File: src/rtl/boot_loader.sv
// boot_loader: receives a length/payload/XOR-checksum byte frame, writes the payload to memory,
// and keeps the processor in reset until a frame with a good checksum has been accepted.
module boot_loader #(
  parameter int DEPTH = 32,
  parameter logic [7:0] BASE_ADDR = 8'h00,
  parameter int TIMEOUT = 1024
) (
  input  logic       clk,
  input  logic       rst,
  input  logic [7:0] in_data,
  input  logic       in_valid,
  output logic       in_ready,
  input  logic       reload,
  output logic [7:0] mem_addr,
  output logic [7:0] mem_data,
  output logic       mem_wr,
  output logic       mem_rd,
  output logic       cpu_hold,
  output logic       busy,
  output logic       done,
  output logic       error,
  output logic [1:0] error_code
);
  localparam int TW = $clog2(TIMEOUT) + 1;
  localparam logic [TW-1:0] TLAST = TW'(TIMEOUT - 1);
  localparam logic [7:0] DMAX = 8'(DEPTH);
  typedef enum logic [2:0] {IDLE, DATA, WRITE, CSUM, DONE, ERROR} state_t;
  state_t state, state_n;
  logic [7:0] cnt, cnt_n, len, len_n, csum, csum_n, addr_n, data_n;
  logic [TW-1:0] tmo, tmo_n;
  logic [1:0] code_n;
  logic xfer;
  assign in_ready = (state == IDLE || state == DATA || state == CSUM) && !reload && rst;
  assign xfer = in_valid && in_ready;
  assign mem_wr = state == WRITE;
  assign mem_rd = 1'b0;
  assign cpu_hold = state != DONE;
  assign busy = state == DATA || state == WRITE || state == CSUM;
  assign done = state == DONE;
  assign error = state == ERROR;
  always_comb begin
    state_n = state;
    cnt_n = cnt;
    len_n = len;
    csum_n = csum;
    tmo_n = tmo;
    addr_n = mem_addr;
    data_n = mem_data;
    code_n = error_code;
    if (reload) begin
      state_n = IDLE;
      code_n = 2'b00;
    end else begin
      case (state)
        IDLE: if (xfer) begin
          if (in_data == 8'd0 || in_data > DMAX) begin
            state_n = ERROR;
            code_n = 2'b01;
          end else begin
            len_n = in_data;
            cnt_n = 8'd0;
            csum_n = 8'd0;
            tmo_n = '0;
            state_n = DATA;
          end
        end
        DATA: if (xfer) begin
          data_n = in_data;
          addr_n = BASE_ADDR + cnt;
          csum_n = csum ^ in_data;
          tmo_n = '0;
          state_n = WRITE;
        end else if (tmo == TLAST) begin
          state_n = ERROR;
          code_n = 2'b11;
        end else tmo_n = tmo + 1'b1;
        WRITE: begin
          cnt_n = cnt + 8'd1;
          tmo_n = '0;
          state_n = (cnt + 8'd1 == len) ? CSUM : DATA;
        end
        CSUM: if (xfer) begin
          state_n = (in_data == csum) ? DONE : ERROR;
          code_n = (in_data == csum) ? error_code : 2'b10;
        end else if (tmo == TLAST) begin
          state_n = ERROR;
          code_n = 2'b11;
        end else tmo_n = tmo + 1'b1;
        default: ;
      endcase
    end
  end
  always_ff @(posedge clk) begin
    if (!rst) begin
      state <= IDLE;
      cnt <= 8'd0;
      len <= 8'd0;
      csum <= 8'd0;
      tmo <= '0;
      mem_addr <= 8'd0;
      mem_data <= 8'd0;
      error_code <= 2'b00;
    end else begin
      state <= state_n;
      cnt <= cnt_n;
      len <= len_n;
      csum <= csum_n;
      tmo <= tmo_n;
      mem_addr <= addr_n;
      mem_data <= data_n;
      error_code <= code_n;
    end
  end
endmodule

File: config.mk
export PLATFORM = asap7
export DESIGN_NAME = boot_loader
export DESIGN_NICKNAME = d
export VERILOG_FILES = /design/src/rtl/boot_loader.sv
export SDC_FILE = /design/constraint.sdc
export NUM_CORES = 1
export LEC_CHECK = 0
export ABC_AREA = 0
export BUFFER_PORTS_ARGS = -buffer_cell BUFx4_ASAP7_75t_R
export CORE_MARGIN = 1
export CORE_UTILIZATION = 55
export CORNER = BC
export DETAILED_ROUTE_END_ITERATION = 8
export PLACE_DENSITY = 0.77
export SLEW_MARGIN = 20
export SYNTH_ARGS = -nofsm -noshare
export SYNTH_HDL_FRONTEND = slang
export SYNTH_SLANG_ARGS = --single-unit
File: constraint.sdc
# times in ps, capacitances in fF
create_clock -name clk -period 265 [get_ports clk]
set_input_delay 26.5 -clock clk [delete_from_list [all_inputs] [get_ports clk]]
set_output_delay 26.5 -clock clk [all_outputs]
set_load 0.5 [all_outputs]
==> summary.txt, run 1 <==
Status
  – Status: finished clean

GRT
  – Busiest grt layer: M2
  – M3 usage: 17.2%
  – Gr usage total: 8.41%
  – Gr ovfl total: 0
  – First-pass GRT wire length: 1.39 mm
  – Pin count of the biggest net entering global routing: 47
  – Vias in the first global route: 3138
  – GR Util M4: 2.19%
  – GRT M2 Usage: 19.0%

Floorplan
  – Boundary pin count: 37
  – Die Ht: 11.2 um
  – Die W: 11.2 um
  – Starting density of the core: 57.2%
  – Core area: 81.8 sq um
  – Die ar.: 126 sq um
  – # rows: 33

Synth
  – List of most frequent post-synthesis cells: DFFHQNx1 (56), INVx1 (54), OA211x2 (29)
  – Mapped cell area: 46.8 sq um
  – Main synth FF type: DFFHQNx1
  – Count leader, synth: DFFHQNx1
  – Asr flop ratio synth: 0%
  – Synthesized instance count: 375
  – Synth Warn #: 1
  – Share of the synthesized area in the top cell type: 34.9%
  – Yosys top cell by area: DFFHQNx1
  – Top cells by area, synth: DFFHQNx1 (35%), OA211x2 (7.2%), INVx1 (5.0%)
  – Synth Net Count: 387
  – Library cells used by synthesis: 38
  – Sequential area share after synthesis: 34.9%
  – Syn avg cell area: 0.125 sq um
  – Yosys reg bits: 56

Power and ir drop
  – Leak: 36.2 nW
  – Total power draw: 0.000556 W
  – Worst-case vdd ir drop: 3.80 mV
  – Pwr Density: 10600 nW/um^2

Routing
  – Routed wire length: 834 um
  – Vias: 3390
  – Post-route DRC: 0
  – WL per Instance: 1.77 um
  – DR vias/cell: 7.18
  – Routed Antenna Nets: 0
  – DR iter-0 viols: 92
  – DRT Pass-1 Iters: 4

Worst setup path
  – Worst reg2reg path depth: 6
  – CP top delay family: buffers and inverters
  – FF-to-FF End: state[2]$_SDFFE_PP0P_
  – Critical path required time: 239 ps
  – Critical-path cell list: INVx1 > AND3x1 > BUFx4
  – Critical path endpoint category: primary output
  – Critical Path Start Type: flop
  – Arrival time worst endpoint: 210 ps
  – Max stage delay on crit path: 57 ps
  – CP Buf/Inv Count: 2
  – Max FO, Critical Path: 12
  – Critical path class: flop to primary output
  – Critical path's slowest cell: DFFHQNx1
  – FF-to-FF setup slack: 39 ps
  – Critical R2R Launch: tmo[4]$_SDFFE_PN0P_

CTS
  – Clock transition at path regs: 40 ps
  – Clock Path Buffers: 2
  – Clk sinks: 56
  – CTS root buf: BUFx2
  – Clock Latency Late Sink: 45 ps
  – Cts repair resizes: 0
  – H-tree depth: 2
  – Post-CTS setup buffer count: 0
  – CTS tree: done
  – TritonCTS buffer count: 5
  – Hold buffers post-CTS: 0

Placement
  – Placer Congestion: 0.566
  – Post-DP HPWL: 615 um
  – Post-place setup slack: 24.7 ps
  – Port Buffers: 35
  – Placed Instances: 464

STA
  – Fin. Hold Viols: 0
  – Max frequency: 4240 MHz
  – Final period util: 89.1%
  – Slew HR: 74.9%
  – Final min period: 236 ps
  – Clock skew: 5.29 ps
  – Final setup vio count: 0
  – Total Neg Setup Slack: 0 ps
  – Final setup margin: 28.9 ps
  – Slew Limit Fails: 0
  – Worst-Margin Slew: 80.4 ps
  – RSZ-0062 raised after global routing: no

Min path
  – Endpoint, Worst Hold: mem_data[3]$_SDFFE_PN0P_
  – Hold wc startpoint: in_data[3]
  – Hold Path Cell Cnt: 2
  – Worst hold path type: input port to flop

Finish
  – Fill count: 447
  – Ant diodes: 0
  – Ratio of cells with drive above 1 in the final layout: 39.2%
  – Nets: 417
  – Layout area overhead: 11.5%
  – Fin cells: 472

Run
  – Max cap viols: 0
-- power by group --
group | total [W] | internal (W) | switching, W
logic | 0.0000611 | 0.0000294 | 0.0000317
registers | 0.000322 | 0.000320 | 0.00000178
clock network | 0.000172 | 0.0000651 | 0.000107
total | 0.000556 | 0.000415 | 0.000141
-- cell usage in the layout, fill, tap and decap left out, types with 11 or more instances in the layout --
| master | Yosys | final |
|---|---|---|
| OA211x2 | 29 | 29 |
| DFFHQNx1 | 56 | 56 |
| BUFx4 | 0 | 35 |
| NAND2x1 | 24 | 24 |
| AND2x2 | 16 | 16 |
| XNOR2x2 | 12 | 12 |
| AO32x1 | 14 | 14 |
| AO21x1 | 14 | 14 |
| INVx1 | 54 | 54 |
| OAI21x1 | 16 | 16 |
| OR2x2 | 14 | 14 |
| AND3x1 | 20 | 20 |
| NOR2x1 | 11 | 11 |
| OA21x2 | 15 | 15 |
-- logic make-up after synthesis --
group / Yosys count / share of synthesized area (%)
buffers and inverters: 77 / 9.03
XOR/XNOR: 21 / 7.19
AND/OR/NAND/NOR: 120 / 24.1
other: 1 / 0.0934
AO/OA/AOI/OAI: 100 / 24.7
flip-flops: 56 / 34.9
-- flip-flops by register name, indices dropped and copies added (netlist names) --
register / flops
tmo: 11
mem_data: 8
error_code: 2
len: 8
mem_addr: 8
state: 3
cnt: 8
csum: 8
-- per-stage QoR --
stage / hold slack [ps] / util [%] / cell area [sq um]
floorplan: 36.6 / - / 46.8
detailed placement: 38.3 / 62.8 / 51.4
global placement: 37.9 / 62.8 / 51.4
CTS: 6.71 / 63.8 / 52.2
finish: 7.20 / 63.8 / 52.2
global route: 5.20 / 63.8 / 52.2
-- area by class of cell --
cell class	count	area, sq um	area share (%)
Clock buffer	7	0.714	1.37
Clock inverter	1	0.117	0.223
Inverter	55	2.42	4.64
Multi-Input combinational cell	241	26.2	50.2
Sequential cell	56	16.3	31.3
Tap cell	66	1.92	3.69
Tie cell	1	0.0437	0.0838
Timing Repair Buffer	45	4.45	8.52
-- worst max-delay path by stage --
stage	to	start	cells past startpoint	slack (ps)
floorplan	tmo[2]$_SDFFE_PN0P_	tmo[4]$_SDFFE_PN0P_	6	54
global placement	tmo[10]$_SDFFE_PN0P_	in_data[0]	7	29
detailed placement	tmo[10]$_SDFFE_PN0P_	in_data[0]	7	25
CTS	mem_wr	state[1]$_SDFFE_PP0P_	3	29
global route	mem_wr	state[1]$_SDFFE_PP0P_	3	20
finish	mem_wr	state[1]$_SDFFE_PP0P_	3	29
-- metal layers --
metal	up-vias	part of all wire (%)	wire (um)
M4	39	8.4	70
M2	1801	38	317
M3	199	50	416
M5	0	3.6	30
M6	0	0	0
M7	-	0	0
M1	1351	-	-
(Power assumes the default switching activity.)
==> inputs of run 2 (changes only) <==
- CELL_PAD_IN_SITES_DETAIL_PLACEMENT: default -> 0
- CELL_PAD_IN_SITES_GLOBAL_PLACEMENT: default -> 1
- CORE_ASPECT_RATIO: default -> 0.6
- CORE_UTILIZATION: 55 -> 30
- PLACE_DENSITY: 0.77 -> default
- PLACE_DENSITY_LB_ADDON: default -> 0.1
==> summary.txt, run 2 (synthesized netlist as in run 1, its figures left out) <==
Worst setup path
  – FF-to-FF setup slack: 43 ps (was 39 ps)
  – Max FO, Critical Path: 8 (was 12)
  – Critical Path Start Type: flop (unchanged)
  – Critical path endpoint category: primary output (unchanged)
  – Critical path class: flop to primary output (unchanged)
  – Critical path required time: 239 ps (about the same)
  – Arrival time worst endpoint: 209 ps (was 210 ps)

CTS
  – Post-CTS setup buffer count: 0 (unchanged)
  – Clock Latency Late Sink: 46 ps (was 45 ps)
  – CTS root buf: BUFx4 (was BUFx2)
  – H-tree depth: 2 (unchanged)
  – Clk sinks: 56 (unchanged)
  – Clock transition at path regs: 24 ps (was 40 ps)
  – Hold buffers post-CTS: 0 (unchanged)
  – Clock Path Buffers: 2 (unchanged)
  – TritonCTS buffer count: 5 (unchanged)
  – CTS tree: done (unchanged)
  – Cts repair resizes: 0 (unchanged)

Floorplan
  – Core area: 152 sq um (was 81.8 sq um)
  – Die W: 18.1 um (was 11.2 um)
  – Die ar.: 212 sq um (was 126 sq um)
  – Die Ht: 11.7 um (was 11.2 um)
  – # rows: 35 (was 33)
  – Starting density of the core: 30.8% (was 57.2%)
  – Boundary pin count: 37 (unchanged)

Power and ir drop
  – Clock power frac: 35.8% (was 31.0%)
  – Sw Share: 24.8% (was 25.3%)
  – Switching pwr: 0.000148 W (was 0.000141 W)
  – Combinational power share: 10.5% (was 11.0%)
  – Flop pwr share: 53.7% (was 58.0%)
  – Pwr Density: 11300 nW/um^2 (was 10600 nW/um^2)
  – Internal power: 0.000449 W (was 0.000415 W)
  – Worst-case vdd ir drop: 2.90 mV (was 3.80 mV)
  – Leak: 36.8 nW (was 36.2 nW)

Finish
  – Layout area overhead: 12.7% (was 11.5%)
  – Nets: 418 (was 417)
  – Commonest non-fill, non-tap cell in the layout: DFFHQNx1 (unchanged)
  – Fill count: 731 (was 447)
  – Ant diodes: 0 (unchanged)
  – Ratio of cells with drive above 1 in the final layout: 39.2% (unchanged)
  – Max FFs per register: 11 (unchanged)
  – Largest Register: tmo (unchanged)
  – Final instance area: 52.8 sq um (was 52.2 sq um)
  – Commonest non-fill, non-tap cells in the layout: DFFHQNx1 (56), INVx1 (54), BUFx4 (40), OA211x2 (29), NAND2x1 (24) (was DFFHQNx1 (56), INVx1 (54), BUFx4 (35), OA211x2 (29), NAND2x1 (24))

GRT
  – Pin count of the biggest net entering global routing: 60 (was 47)
  – First-pass GRT wire length: 1.57 mm (was 1.39 mm)
  – Gr usage total: 5.83% (was 8.41%)
  – Vias in the first global route: 3053 (was 3138)
  – Gr ovfl total: 0 (unchanged)

Placement
  – Port Buffers: 35 (unchanged)
  – Post-DP HPWL: 712 um (was 615 um)
  – DP Area: 51.7 sq um (was 51.4 sq um)
  – Placer Congestion: 0.542 (was 0.566)

Routing
  – DR vias/cell: 6.96 (was 7.18)
  – WL per Instance: 2.10 um (was 1.77 um)
  – Routed Antenna Nets: 0 (unchanged)
  – Post-route DRC: 0 (unchanged)
  – DRT Pass-1 Iters: 2 (was 4)
  – Routed wire length: 1.00 mm (was 834 um)
  – Vias: 3315 (was 3390)
  – DR iter-0 viols: 99 (was 92)

STA
  – Slew Limit Fails: 0 (unchanged)
  – Final period util: 88.9% (was 89.1%)
  – Clock skew: 3.74 ps (was 5.29 ps)
  – Total Neg Setup Slack: 0 ps (unchanged)
  – Fin. Hold Viols: 0 (unchanged)
  – Final setup vio count: 0 (unchanged)
  – Final min period: 236 ps (about the same)
  – Max frequency: 4250 MHz (was 4240 MHz)
  – Slew HR: 76.0% (was 74.9%)
  – Worst-Margin Slew: 76.6 ps (was 80.4 ps)
  – RSZ-0062 raised after global routing: no (unchanged)

Min path
  – Worst hold path type: input port to flop (unchanged)

Status
  – Status: finished clean (unchanged)

Run
  – Max cap viols: 0 (unchanged)
## run 2: power by group through the flow
stage	Clock (W)	Combinational, W	Sequential [W]
detailed placement	0	0.0000625	0.000334
finish	0.000214	0.0000625	0.000321
global placement	0	0.0000628	0.000334
global route	0.000227	0.0000655	0.000321
floorplan	0	0.0000468	0.000334
CTS	0.000218	0.0000628	0.000321
## run 2: per-layer routing
| metal | track usage [%] | vias to the layer above | wire (um) |
|---|---|---|---|
| M6 | 0 | 0 | 0 |
| M5 | 1.23 | 0 | 21 |
| M4 | 2.02 | 25 | 51 |
| M3 | 9.03 | 105 | 386 |
| M1 | - | 1352 | - |
| M7 | 0 | - | 0 |
| M2 | 16.5 | 1833 | 542 |
## run 2: critical path, cell delays in order, from the launching register on
cell and delay, ps:
DFFHQNx1 53, INVx1 29, AND3x1 39, BUFx3 22
BUFx4 18
## run 2: layout make-up
cell class	instances	area, sq um	share of cell area, %
multi-input cells	241	26.2	49.7
flip-flops and latches	56	16.3	30.9
repair buffers	46	4.65	8.81
inverters	55	2.42	4.59
well taps	70	2.04	3.87
clock buffers	6	0.948	1.80
clock inverters	1	0.117	0.221
tie cells	1	0.0437	0.0829
## run 2: final timing paths
| check | depth (start not counted) | to | from |
|---|---|---|---|
| setup reg to reg | 6 | tmo[2]$_SDFFE_PN0P_ | tmo[4]$_SDFFE_PN0P_ |
| setup / recovery | 4 | mem_wr | state[1]$_SDFFE_PP0P_ |
| hold / removal | 2 | mem_data[7]$_SDFFE_PN0P_ | in_data[7] |
| hold reg to reg | 1 | tmo[3]$_SDFFE_PN0P_ | tmo[3]$_SDFFE_PN0P_ |
## run 2: metrics by stage
stage | hold slack, ps | std cells | setup WS, ps | total power (W) | utilization [%]
floorplan | 36.6 | 375 | 54.0 | 0.000381 | -
global placement | 38.0 | 469 | 25.0 | 0.000397 | 34.0
detailed placement | 38.2 | 469 | 23.7 | 0.000397 | 34.0
CTS | 6.53 | 476 | 29.0 | 0.000602 | 34.7
global route | 5.87 | 476 | 22.6 | 0.000614 | 34.7
finish | 7.73 | 476 | 29.5 | 0.000598 | 34.7
